--- src/rtl/alu_pkg.sv ---
// alu_pkg: ALU control codes and control width shared by execute-stage ALU users
package alu_pkg;
   localparam int ALU_CTRL_W = 3;
   localparam logic [ALU_CTRL_W-1:0] ALU_AND = 3'b000;
   localparam logic [ALU_CTRL_W-1:0] ALU_OR  = 3'b001;
   localparam logic [ALU_CTRL_W-1:0] ALU_ADD = 3'b010;
   localparam logic [ALU_CTRL_W-1:0] ALU_SUB = 3'b110;
   localparam logic [ALU_CTRL_W-1:0] ALU_SLT = 3'b111;
endpackage

--- src/rtl/alu_core.sv ---
// alu_core: combinational ALU, unknown codes yield zero
module alu_core
   import alu_pkg::*;
#(
   parameter int WIDTH  = 32,
   parameter int CTRL_W = ALU_CTRL_W
) (
   input  logic [CTRL_W-1:0] ctrl,
   input  logic [WIDTH-1:0]  a,
   input  logic [WIDTH-1:0]  b,
   output logic [WIDTH-1:0]  result,
   output logic              zero
);
   // select the operation; SLT is an unsigned compare
   always_comb begin
      result = (ctrl == CTRL_W'(ALU_AND)) ? a & b :
               (ctrl == CTRL_W'(ALU_OR))  ? a | b :
               (ctrl == CTRL_W'(ALU_ADD)) ? a + b :
               (ctrl == CTRL_W'(ALU_SUB)) ? a - b :
               (ctrl == CTRL_W'(ALU_SLT)) ? WIDTH'(a < b) : '0;
      zero   = (result == '0);
   end
endmodule

--- src/rtl/alu_share_arbiter.sv ---
// alu_share_arbiter: round-robin sharing of one ALU between two requesters with a registered result
module alu_share_arbiter
   import alu_pkg::*;
#(
   parameter int WIDTH  = 32,
   parameter int CTRL_W = ALU_CTRL_W
) (
   input  logic              clk,
   input  logic              rst_n,
   input  logic              req0_valid,
   output logic              req0_ready,
   input  logic [CTRL_W-1:0] req0_ctrl,
   input  logic [WIDTH-1:0]  req0_a,
   input  logic [WIDTH-1:0]  req0_b,
   input  logic              req1_valid,
   output logic              req1_ready,
   input  logic [CTRL_W-1:0] req1_ctrl,
   input  logic [WIDTH-1:0]  req1_a,
   input  logic [WIDTH-1:0]  req1_b,
   output logic              rsp_valid,
   input  logic              rsp_ready,
   output logic              rsp_id,
   output logic [WIDTH-1:0]  rsp_result,
   output logic              rsp_zero
);
   logic              ptr;
   logic              can_accept;
   logic              grant0;
   logic              grant1;
   logic              accept;
   logic [CTRL_W-1:0] alu_ctrl;
   logic [WIDTH-1:0]  alu_a;
   logic [WIDTH-1:0]  alu_b;
   logic [WIDTH-1:0]  alu_result;
   logic              alu_zero;

   // grant follows the pointer only under contention; ready is gated by reset and result-slot space
   always_comb begin
      can_accept = !rsp_valid | rsp_ready;
      grant0     = req0_valid & (!req1_valid | !ptr);
      grant1     = req1_valid & (!req0_valid | ptr);
      req0_ready = rst_n & grant0 & can_accept;
      req1_ready = rst_n & grant1 & can_accept;
      accept     = req0_ready | req1_ready;
      alu_ctrl   = grant1 ? req1_ctrl : req0_ctrl;
      alu_a      = grant1 ? req1_a : req0_a;
      alu_b      = grant1 ? req1_b : req0_b;
   end

   alu_core #(.WIDTH(WIDTH), .CTRL_W(CTRL_W)) u_alu (
      .ctrl   (alu_ctrl),
      .a      (alu_a),
      .b      (alu_b),
      .result (alu_result),
      .zero   (alu_zero)
   );

   // capture the launched result and hand priority to the loser; drain clears valid only
   always_ff @(posedge clk or negedge rst_n) begin
      if (!rst_n) begin
         ptr        <= 1'b0;
         rsp_valid  <= 1'b0;
         rsp_id     <= 1'b0;
         rsp_result <= '0;
         rsp_zero   <= 1'b0;
      end else if (accept) begin
         ptr        <= !req1_ready;
         rsp_valid  <= 1'b1;
         rsp_id     <= req1_ready;
         rsp_result <= alu_result;
         rsp_zero   <= alu_zero;
      end else if (rsp_ready) begin
         rsp_valid  <= 1'b0;
      end
   end
endmodule

--- config.mk ---
export PLATFORM = ihp-sg13g2
export DESIGN_NAME = alu_share_arbiter
export DESIGN_NICKNAME = d
export VERILOG_FILES = /design/src/rtl/alu_pkg.sv /design/src/rtl/alu_core.sv /design/src/rtl/alu_share_arbiter.sv
export SDC_FILE = /design/constraint.sdc
export NUM_CORES = 1
export LEC_CHECK = 0
export BUFFER_PORTS_ARGS = -buffer_cell sg13g2_buf_2
export CAP_MARGIN = 25
export CORE_ASPECT_RATIO = 0.75
export CORE_MARGIN = 24
export CORE_UTILIZATION = 50
export DETAILED_ROUTE_END_ITERATION = 12
export GPL_ROUTABILITY_DRIVEN = 0
export GPL_TIMING_DRIVEN = 0
export PLACE_DENSITY = 0.71
export SLEW_MARGIN = 20
export SYNTH_ARGS = -nofsm -noshare
export SYNTH_HDL_FRONTEND = slang
export SYNTH_SLANG_ARGS = --single-unit
--- constraint.sdc ---
create_clock -name clk -period 3.2 [get_ports clk]
set_input_delay 0.16 -clock clk [delete_from_list [all_inputs] [get_ports clk]]
set_output_delay 0.16 -clock clk [all_outputs]
set_load 0.03 [all_outputs]
==> impl_metrics.csv, run 1 <==
group,metric,value,unit
sta,worst_slack,-0.443,ns
grt,overflow,0,
placement,placed_cells,1738,
clocking,cts_made_buffers,9,
grt,grt_pass1_vias,12629,
detailed_routing,vias_per_cell,7.08,
sta,period_needed,3.64,ns
cells_and_area,finalNonFillerCells,1884,
sta,hold_viol,0,
sta,fmax,275,MHz
floorplan,die_h,209,um
yosys,synthDistinctLibCells,40,
floorplan,dieWidth,263,um
setup_path,critPathBufInv,18,
yosys,ys.flop_type,"dfrbpq_1",
yosys,avgSynthCellArea,11.3,sq um
detailed_routing,routed-via-count,13341,
placement,io_buffers,119,
floorplan,core,0.0341,sq mm
grt,grt_pass1_wl,96.2,mm
setup_path,cpMostUsedCell,"buf_16",
sta,clock_skew,0.00302,ns
setup_path,worstSetupEndpointType,"flop",
cells_and_area,num_antenna_cells,0,
clocking,clk_latency,0.17,ns
detailed_routing,wl,66.8,mm
sta,tightestPinTransition,0.331,ns
floorplan,tap_cells,0,
clocking,clk_pin_slew,0.03,ns
cells_and_area,final_nets,2021,
job,cap_violations,0,
grt,track_usage,0.154,
detailed_routing,drt_drc_violations_left,0,
floorplan,io_pins,176,
sta,slew_violations,0,
setup_path,critPathKind,"primary input to flop",
cells_and_area,drive_gt1_frac,0.209,
clocking,ctsLongestPathBuffers,2,
clocking,clock_sinks,36,
sta,final.period_utilization,1.14,
clocking,cts-htree-levels,3,
floorplan,start_util,0.508,
sta,setup_violations,6,
outcome,status,"complete, but fails checks",
sta,hold_ws,0.205,ns
detailed_routing,drt_iter0_drc,1478,
pwr,p_total,4.06,mW
grt,antenna_found_initial,0,
placement,dp.final_hpwl,52.2,mm
floorplan,die_area,0.0551,sq mm
setup_path,crit_path_max_incr_delay,0.25,ns
setup_path,crit_slowest_cell,"a21oi_1",
setup_path,cp_top_family,"buffers and inverters",
setup_path,crit_required,3.24,ns
min_path,min_path_type,"primary input to flop",
yosys,yosysSeqAreaShare,0.102,
pwr,pwr_density_cell,190,mW/mm^2
yosys,synth_seq_cells,36,
floorplan,std_cell_rows,42,
yosys,yosys_warnings,1,
clocking,cts_tree,"done",
setup_path,path_max_fanout,8,
yosys,netlist_area,0.0173,sq mm
sta,maxSlewHeadroom,0.868,
detailed_routing,postRouteAntennaNets,0,
cells_and_area,fillers,1927,
pwr,p_leak,942,nW
pwr,ir_worst_vdd,3.99,mV
clocking,cts_root_buffer,"buf_8",
sta,rsz0062_at_grt,"yes",
setup_path,start_kind,"primary input",
detailed_routing,dr.pass1.iters,5,
setup_path,arrival,3.68,ns
detailed_routing,wl_per_cell,35.5,um
cells_and_area,syn2layout_area_growth,23.0,%
yosys,synth_fp_nets,1680,
outcome,failed_checks,"setup timing",
sta,drv_fanout,0,
yosys,syn_inst,1541,
grt,grt_max_degree,9,
[what timing repair did]
| item | 4_1_cts | 5_1_grt |
|---|---|---|
| endpoints found under the setup margin | 36 | 12 |
| hold buffers | 0 | 0 |
| setup buffers | 135 | 44 |
| pin swaps | 51 | 32 |
| gates resized for setup | 122 | 44 |
[path summary, 6_finish.rpt]
kind | slack [ns] | cells past startpoint | to | startpoint
hold reg to reg | 0.28 | 2 | rsp_result[1]$_DFFE_PN0P_ | rsp_result[1]$_DFFE_PN0P_
min in group asynchronous | 0.32 | 2 | rsp_result[28]$_DFFE_PN0P_ | rst_n
setup reg to reg | -0.43 | 29 | rsp_zero$_DFFE_PN0P_ | ptr$_DFFE_PN0P_
hold / removal | 0.21 | 3 | rsp_valid$_DFFE_PN0P_ | rsp_ready
max in group asynchronous | 2.29 | 4 | rsp_result[23]$_DFFE_PN0P_ | rst_n
setup / recovery | -0.44 | 30 | rsp_zero$_DFFE_PN0P_ | req1_valid
[Yosys cell counts (39+ instances only)]
cell / n / area, sq um
a21o_1: 41 / 521
a21oi_1: 162 / 1470
a221oi_1: 56 / 813
a22oi_1: 42 / 456
and2_1: 57 / 517
buf_1: 115 / 835
buf_2: 54 / 490
inv_1: 47 / 256
mux2_1: 56 / 1020
nand2_1: 122 / 885
nand2b_1: 57 / 517
nand3_1: 61 / 553
nand4_1: 40 / 435
nor2_1: 120 / 871
o21ai_1: 128 / 1160
xnor2_1: 39 / 566
[registers in the layout (all words and copies together), names as in the netlist]
name,count
rsp_result,32
rsp_valid,1
rsp_zero,1
rsp_id,1
ptr,1
[cell type report]
cell class | count | area [sq um] | share of cell area
flip-flops and latches | 36 | 1770 | 0.0827
plain buffers | 217 | 2570 | 0.120
repair buffers | 334 | 3440 | 0.161
clock buffers | 9 | 212 | 0.00995
inverters | 48 | 274 | 0.0128
multi-input cells | 1236 | 13100 | 0.612
clock inverters | 4 | 21.8 | 0.00102
[kinds of logic (layout without fill, tap and decap cells)]
| group | count (synthesis) | in the layout | synth area share |
|---|---|---|---|
| AOI/OAI and AO/OA | 438 | 438 | 0.262 |
| xor gates and xnor gates | 62 | 62 | 0.0519 |
| and+or+nand+nor | 680 | 680 | 0.369 |
| muxes | 56 | 56 | 0.0586 |
| buffers and inverters | 269 | 612 | 0.157 |
| DFF | 36 | 36 | 0.102 |
[routing by layer]
layer	up-vias	part of all wire	wire length, um	global-route usage
Metal5	-	0.026	1740	0.00907
Metal1	6115	-	-	-
Metal3	992	0.48	32000	0.274
Metal2	6126	0.39	26200	0.311
Metal4	108	0.10	6870	0.0276
[stage by stage]
stage / setup TNS (ns) / util / cell area (sq um) / setup WS, ns
3_3_place_gp: -0.372 / 0.540 / 18400 / -0.372
6_report: -1.21 / 0.625 / 21300 / -0.443
5_1_grt: -2.12 / 0.625 / 21300 / -0.540
4_1_cts: -0.824 / 0.617 / 21100 / -0.246
3_5_place_dp: -69.72 / 0.556 / 19000 / -3.44
2_1_floorplan: 0 / - / 17300 / 0.322
[cells in the final DEF, fill, tap and decap left out, types with 9 or more instances in the layout]
cell | synthesis | routed
o21ai_1 | 128 | 128
buf_1 | 115 | 247
buf_16 | 5 | 19
a21oi_1 | 162 | 148
nor3_1 | 36 | 34
nor2_2 | 5 | 9
and3_1 | 18 | 18
nor3_2 | 9 | 11
mux2_1 | 56 | 55
nor2b_1 | 31 | 29
nand2_2 | 6 | 9
nand2b_1 | 57 | 57
nor2_1 | 120 | 116
nor4_1 | 25 | 19
nand2_1 | 122 | 119
xnor2_1 | 39 | 39
dfrbpq_1 | 36 | 35
buf_2 | 54 | 204
a22oi_1 | 42 | 42
and2_1 | 57 | 57
nand4_1 | 40 | 40
or4_1 | 17 | 17
a221oi_1 | 56 | 56
a21oi_2 | 8 | 22
nor4_2 | 12 | 18
nand3_1 | 61 | 61
inv_1 | 47 | 51
or2_1 | 26 | 26
xor2_1 | 23 | 23
nand3b_1 | 14 | 14
a21o_1 | 41 | 41
or3_1 | 11 | 11
buf_8 | 23 | 45
buf_4 | 24 | 45
[worst register-to-register path: cells and delay by family, from the launching register on]
family / cells / stage delay (ns)
flip-flops: 1 / 0.20
multiplexers: 1 / 0.18
AND/OR/NAND/NOR: 9 / 1.20
AO/OA/AOI/OAI: 3 / 0.63
buffers and inverters: 16 / 1.31
[report_power, final]
group	internal (mW)	switching (mW)
logic	1.18	1.62
clock network	0.210	0.128
registers	0.849	0.0748
total	2.24	1.82
Power figures use the tool's default switching activity.
==> run 2, diff against run 1 <==
--- a/config.mk
+++ b/config.mk
@@ -13,7 +13,7 @@
 export DETAILED_ROUTE_END_ITERATION = 12
 export GPL_ROUTABILITY_DRIVEN = 0
 export GPL_TIMING_DRIVEN = 0
-export PLACE_DENSITY = 0.71
+export PLACE_DENSITY_LB_ADDON = 0.08
 export SLEW_MARGIN = 20
 export SYNTH_ARGS = -nofsm -noshare
 export SYNTH_HDL_FRONTEND = slang
==> run 2 against run 1 <==
Against the previous run:
- the run still ends with setup timing unresolved
- worst hold slack worse by 0.0011 ns
- sequential cell count stayed put
- clock skew is 0.0014 ns lower
- largest power group unchanged
- sequential power hardly changed
- power is 2.5% higher
- sequential share of layout area is 0.17 points lower
- via count is 1.6% higher
- non-clock buffer count is 36 higher
- combinational power is 3% higher
- global-route usage is 0.30 points higher
- final area is 2.1% higher
- register-to-register slack worse by 0.04 ns
==> impl_metrics.csv, run 2 (synthesis results as in run 1) <==
group,metric,value,unit
outcome,status,"complete, but fails checks",
outcome,failed_checks,"setup timing",
pwr,p_clk_frac,0.084,
cells_and_area,drive_gt1_frac,0.210,
sta,tightestPinTransition,0.362,ns
floorplan,core,0.0341,sq mm
detailed_routing,routed-via-count,13556,
detailed_routing,wl_metal4,6.62,mm
setup_path,start_kind,"flop",
setup_path,path_max_fanout,3,
setup_path,cpMostUsedCell,"buf_1",
clocking,clock_sinks,36,
sta,tns,-1.84,ns
sta,period_needed,3.67,ns
floorplan,io_pins,176,
floorplan,tap_cells,0,
pwr,switchingPower,1.86,mW
pwr,pwr_density_cell,191,mW/mm^2
grt,grt_max_degree,9,
detailed_routing,wl_per_cell,35.7,um
floorplan,die_area,0.0551,sq mm
sta,drv_fanout,0,
placement,io_buffers,119,
detailed_routing,wl_metal2,27.0,mm
detailed_routing,metal3_length,33.8,mm
detailed_routing,dr.pass1.iters,6,
detailed_routing,drt_iter0_drc,1421,
cells_and_area,final_nets,2057,
detailed_routing,drt_drc_violations_left,0,
grt,antenna_found_initial,0,
pwr,comb_power_share,0.694,
cells_and_area,post-route-util,0.638,
clocking,ctsLongestPathBuffers,2,
cells_and_area,syn2layout_area_growth,25.6,%
sta,rsz0062_at_grt,"yes",
setup_path,crit_path_max_incr_delay,0.26,ns
job,cap_violations,0,
pwr,seqPwrFrac,0.222,
sta,worst_slack,-0.465,ns
setup_path,worstSetupEndpointType,"flop",
floorplan,die_h,209,um
sta,maxSlewHeadroom,0.856,
cells_and_area,layout_commonest_cell,"buf_1",
pwr,swShare,0.448,
min_path,min_path_type,"primary input to flop",
cells_and_area,final_cell_mix,"buf_1 (275), buf_2 (204), a21oi_1 (147)",
cells_and_area,largest_reg_flops,32,
cells_and_area,num_antenna_cells,0,
clocking,cts_tree,"done",
setup_path,arrival,3.71,ns
setup_path,crit_required,3.25,ns
sta,fmax,273,MHz
detailed_routing,wl,68.5,mm
setup_path,crit_slowest_cell,"a221oi_1",
grt,grt_pass1_wl,97.8,mm
clocking,cts-htree-levels,3,
grt,overflow,0,
clocking,cts_made_buffers,9,
sta,hold_viol,0,
grt,grt_pass1_vias,12642,
pwr,p_int,2.29,mW
sta,final.period_utilization,1.15,
sta,clock_skew,0.00161,ns
clocking,cts_root_buffer,"buf_8",
floorplan,start_util,0.508,
pwr,ir_worst_vdd,5.64,mV
sta,setup_violations,8,
detailed_routing,postRouteAntennaNets,0,
cells_and_area,top_register,"rsp_result",
floorplan,std_cell_rows,42,
clocking,clk_latency,0.17,ns
grt,track_usage,0.157,
placement,dp.final_hpwl,53.4,mm
detailed_routing,vias_per_cell,7.06,
clocking,clk_pin_slew,0.03,ns
sta,slew_violations,0,
floorplan,dieWidth,263,um
pwr,p_leak,913,nW
setup_path,critPathKind,"flop to flop",
run 2: changes by cell type in the layout (fill, tap and decap cells not counted), moves of 2 or more:
cell / before / now
nor4_2: 18 / 16
buf_1: 247 / 275
nor4_1: 19 / 21
buf_16: 19 / 22
nor2b_1: 29 / 31
nand2_2: 9 / 13
nor2b_2: 3 / 1
nand2_1: 119 / 115
buf_8: 45 / 50
run 2: final cells by class:
cell class	instances	area, sq um
buffer	214	2530
clock buffer	9	212
clock inverter	4	21.8
fill	1930	12300
inverter	48	274
multi-input combinational	1236	13100
sequential	36	1770
timing repair buffer	373	3930
run 2: through the flow:
step / std cells / power (mW) / setup slack [ns] / cell area, sq um / hold WS (ns)
4_1_cts: 1889 / 3.96 / -0.355 / 21400 / 0.195
2_1_floorplan: 1541 / 2.49 / 0.322 / 17300 / 0.257
3_5_place_dp: 1738 / 3.28 / -3.57 / 19000 / 0.283
5_1_grt: 1920 / 4.35 / -0.604 / 21800 / 0.198
6_report: 1920 / 4.16 / -0.465 / 21800 / 0.204
3_3_place_gp: 1660 / 3.17 / -0.443 / 18400 / 0.276
run 2: critical path, delay by kind of cell, from the launching register on:
kind,cells,cell delay (ns)
simple gates,3,0.25
compound gates,3,0.37
xor+xnor,1,0.11
buf+inv,35,2.59
flops,1,0.19
run 2: layer usage:
metal | part of all wire | vias up | global-route usage
Metal5 | 0.015 | - | 0.00313
Metal4 | 0.097 | 74 | 0.0156
Metal3 | 0.49 | 1004 | 0.290
Metal2 | 0.39 | 6285 | 0.324
Metal1 | - | 6193 | -
run 2: power groups by stage:
stage	clock, mW	combinational (mW)	sequential (mW)
floorplan	0	1.43	1.06
global placement	0	2.26	0.918
detailed placement	0	2.35	0.921
CTS	0.349	2.69	0.920
global route	0.367	3.04	0.935
finish	0.349	2.89	0.923
run 2: final timing paths:
check | startpoint | end | slack, ns | cells after the start
hold / removal | rsp_ready | rsp_valid$_DFFE_PN0P_ | 0.20 | 3
min in group asynchronous | rst_n | rsp_result[20]$_DFFE_PN0P_ | 0.33 | 2
setup reg to reg | ptr$_DFFE_PN0P_ | rsp_result[1]$_DFFE_PN0P_ | -0.47 | 42
max in group asynchronous | rst_n | rsp_result[22]$_DFFE_PN0P_ | 2.36 | 4
hold reg to reg | rsp_zero$_DFFE_PN0P_ | rsp_zero$_DFFE_PN0P_ | 0.29 | 2
setup / recovery | ptr$_DFFE_PN0P_ | rsp_result[1]$_DFFE_PN0P_ | -0.47 | 42
run 2: what timing repair did:
item	CTS	global route
endpoints found under the setup margin	36	12
hold endpoints to repair	0	0
pin swaps	54	41
hold buffers	0	0
resized for setup	162	37
setup buffers	148	50
==> run 3, diff against run 2 <==
--- a/config.mk
+++ b/config.mk
@@ -5,9 +5,10 @@
 export SDC_FILE = /design/constraint.sdc
 export NUM_CORES = 1
 export LEC_CHECK = 0
+export ABC_AREA = 1
 export BUFFER_PORTS_ARGS = -buffer_cell sg13g2_buf_2
 export CAP_MARGIN = 25
-export CORE_ASPECT_RATIO = 0.75
+export CORE_ASPECT_RATIO = 1.4
 export CORE_MARGIN = 24
 export CORE_UTILIZATION = 50
 export DETAILED_ROUTE_END_ITERATION = 12
@@ -18,3 +19,4 @@
 export SYNTH_ARGS = -nofsm -noshare
 export SYNTH_HDL_FRONTEND = slang
 export SYNTH_SLANG_ARGS = --single-unit
+export TNS_END_PERCENT = 10
==> run 3 against run 2 <==
Against the previous run:
- the run still ends with setup timing unresolved
- largest cell class unchanged
- utilization rose by 10 points
- first-iteration DRC count fell by 57%
- area after synthesis fell by 43%
- final area fell by 35%
- wire length fell by 51%
- critical path depth rose by 11
- final cell count fell by 29%
- worst hold slack got worse by 0.055 ns
- via count fell by 42%
- critical endpoint is now rsp_result[3]$_DFFE_PN0P_
- clock power rose by 5%
- non-clock buffer count fell by 144
==> impl_metrics.csv, run 3 <==
group,metric,value,unit
detailed_routing,dr.pass1.iters,5,
cells_and_area,final_nets,1493,
yosys,netlist_area,0.00980,sq mm
floorplan,start_util,0.511,
cells_and_area,multi_input_area,0.00714,sq mm
sta,slew_violations,0,
sta,hold_viol,0,
yosys,yosys.area_share.simple,0.461,
yosys,synth_comb_area_leader,"simple AND/OR/NAND/NOR gates",
floorplan,tap_cells,0,
pwr,p_leak,413,nW
sta,final.period_utilization,1.35,
detailed_routing,drt_drc_violations_left,0,
cells_and_area,drive_gt1_frac,0.302,
cells_and_area,fillers,998,
setup_path,ff2ff_setup_slack,-1.13,ns
clocking,cts_root_buffer,"buf_8",
cells_and_area,post-route-util,0.740,
yosys,synthDistinctLibCells,33,
setup_path,critPathKind,"flop to flop",
clocking,ctsLongestPathBuffers,2,
cells_and_area,finalInstanceArea,0.0142,sq mm
floorplan,std_cell_rows,43,
yosys,yosys.area.top_type_share,0.180,
sta,maxSlewHeadroom,0.890,
yosys,ys.flop_type,"dfrbpq_1",
detailed_routing,wl_per_cell,24.7,um
min_path,min_path_type,"primary input to flop",
yosys,synth-compound-area-share,0.206,
clocking,clk_pin_slew,0.03,ns
detailed_routing,wl,33.4,mm
setup_path,start_kind,"flop",
setup_path,ff2ff_path_depth,53,
cells_and_area,syn2layout_area_growth,44.9,%
min_path,min-delay-start,"rsp_ready",
grt,track_usage,0.123,
sta,drv_fanout,0,
yosys,synth_area_leaders,"dfrbpq_1 (18%), o21ai_1 (10%), nand2_1 (9.9%)",
sta,setup_violations,18,
clocking,cts_tree,"done",
setup_path,crit_path_max_incr_delay,0.19,ns
placement,placed_cells,1150,
sta,fmax,231,MHz
yosys,synth_xor_area_frac,0.00592,
min_path,whs_path_depth,2,
detailed_routing,routed-via-count,7843,
sta,period_needed,4.33,ns
sta,worst_slack,-1.13,ns
cells_and_area,finalNonFillerCells,1356,
grt,grt_max_degree,9,
clocking,clock_sinks,36,
grt,grt_pass1_vias,7532,
min_path,min_to,"rsp_valid$_DFFE_PN0P_",
sta,tightestPinTransition,0.275,ns
yosys,yosysSeqAreaShare,0.180,
floorplan,dieWidth,166,um
grt,grt_pass1_wl,50.1,mm
outcome,status,"complete, but fails checks",
outcome,failed_checks,"setup timing",
setup_path,path_max_fanout,7,
pwr,pwr_density_cell,224,mW/mm^2
floorplan,die_h,214,um
yosys,yosysMostFrequentCell,"nand2_1",
placement,place_area,0.0119,sq mm
detailed_routing,wl_metal4,4.38,mm
grt,overflow,0,
setup_path,r2r_end,"rsp_result[3]$_DFFE_PN0P_",
job,cap_violations,0,
detailed_routing,wl_metal2,16.6,mm
detailed_routing,vias_per_cell,5.78,
floorplan,core,0.0192,sq mm
detailed_routing,metal3_length,12.4,mm
yosys,avgSynthCellArea,10.5,sq um
placement,io_buffers,175,
setup_path,arrival,4.39,ns
yosys,synth_fp_nets,1073,
placement,dp.final_hpwl,22.8,mm
clocking,cts-htree-levels,3,
setup_path,r2r_start,"ptr$_DFFE_PN0P_",
yosys,synth_seq_cells,36,
yosys,syn_inst,934,
floorplan,io_pins,176,
cells_and_area,regArea,0.00177,sq mm
cells_and_area,largest_reg_flops,32,
yosys,synth_mux_area_frac,0.0352,
floorplan,die_area,0.0355,sq mm
yosys,yosys.area.top_type,"dfrbpq_1",
setup_path,crit_slowest_cell,"dfrbpq_2",
cells_and_area,top_register,"rsp_result",
cells_and_area,num_antenna_cells,0,
cells_and_area,final_cell_mix,"buf_2 (203), buf_1 (199), nand2_1 (120)",
yosys,synth_common_cells,"nand2_1 (134), nor2_1 (117), o21ai_1 (113), inv_1 (89)",
cells_and_area,layout_commonest_cell,"buf_2",
yosys,yosys_warnings,1,
pwr,ir_worst_vdd,6.38,mV
pwr,p_total,3.18,mW
clocking,cts_made_buffers,9,
setup_path,worstSetupEndpointType,"flop",
setup_path,cpMostUsedCell,"buf_1",
grt,antenna_found_initial,0,
sta,clock_skew,0.00496,ns
detailed_routing,postRouteAntennaNets,0,
clocking,clk_latency,0.18,ns
sta,rsz0062_at_grt,"yes",
detailed_routing,drt_iter0_drc,616,
setup_path,crit_required,3.26,ns
-- run 3: cell type report --
cell class,instances,share of cell area
clock inverters,4,0.00153
repair buffers,409,0.264
flip-flops and latches,36,0.124
plain buffers,34,0.0493
inverters,102,0.0432
multi-input cells,762,0.503
clock buffers,9,0.0149
-- run 3: critical path, delay by kind of cell, from the launching register on --
kind	cells	cell delay (ns)
mux	1	0.09
compound gates	3	0.19
simple gates	6	0.43
flops	1	0.19
buf+inv	43	3.30
-- run 3: routing by layer --
metal,part of all wire,global-route usage
Metal4,0.13,0.0346
Metal5,0.0013,0
Metal3,0.37,0.159
Metal2,0.50,0.322
-- run 3: repair_timing --
item,in CTS,in global routing
setup buffers,212,17
hold endpoints to repair,0,0
resized for setup,101,30
pin swaps,50,38
hold buffers,0,0
endpoints found under the setup margin,37,22
-- run 3: power by group --
part           switching [mW]  internal [mW]
combinational            1.10          0.796
sequential             0.0621          0.858
clock                   0.156          0.211
-- run 3: how the worst max path moves through the flow --
stage	start	to	slack [ns]	cells past startpoint
floorplan	ptr$_DFFE_PN0P_	rsp_zero$_DFFE_PN0P_	-0.04	43
global placement	req0_valid	rsp_zero$_DFFE_PN0P_	-0.83	41
detailed placement	req0_valid	rsp_zero$_DFFE_PN0P_	-2.68	44
CTS	ptr$_DFFE_PN0P_	rsp_zero$_DFFE_PN0P_	-1.03	51
global route	ptr$_DFFE_PN0P_	rsp_result[3]$_DFFE_PN0P_	-1.35	54
finish	ptr$_DFFE_PN0P_	rsp_result[3]$_DFFE_PN0P_	-1.13	53
-- run 3: stage by stage --
step / hold slack (ns) / setup slack (ns) / TNS [ns]
after floorplan: 0.242 / -0.0438 / -0.0695
after global placement: 0.284 / -0.826 / -3.93
after detailed placement: 0.285 / -2.68 / -51.32
after CTS: 0.147 / -1.03 / -6.68
after global routing: 0.141 / -1.35 / -14.41
final: 0.149 / -1.13 / -9.52
-- run 3: cells by family (layout without fill, tap and decap cells) --
group | after synthesis | in the layout
AOI/OAI and AO/OA | 215 | 215
xor gates and xnor gates | 4 | 4
buffers and inverters | 136 | 558
DFF | 36 | 36
muxes | 19 | 19
and+or+nand+nor | 524 | 524
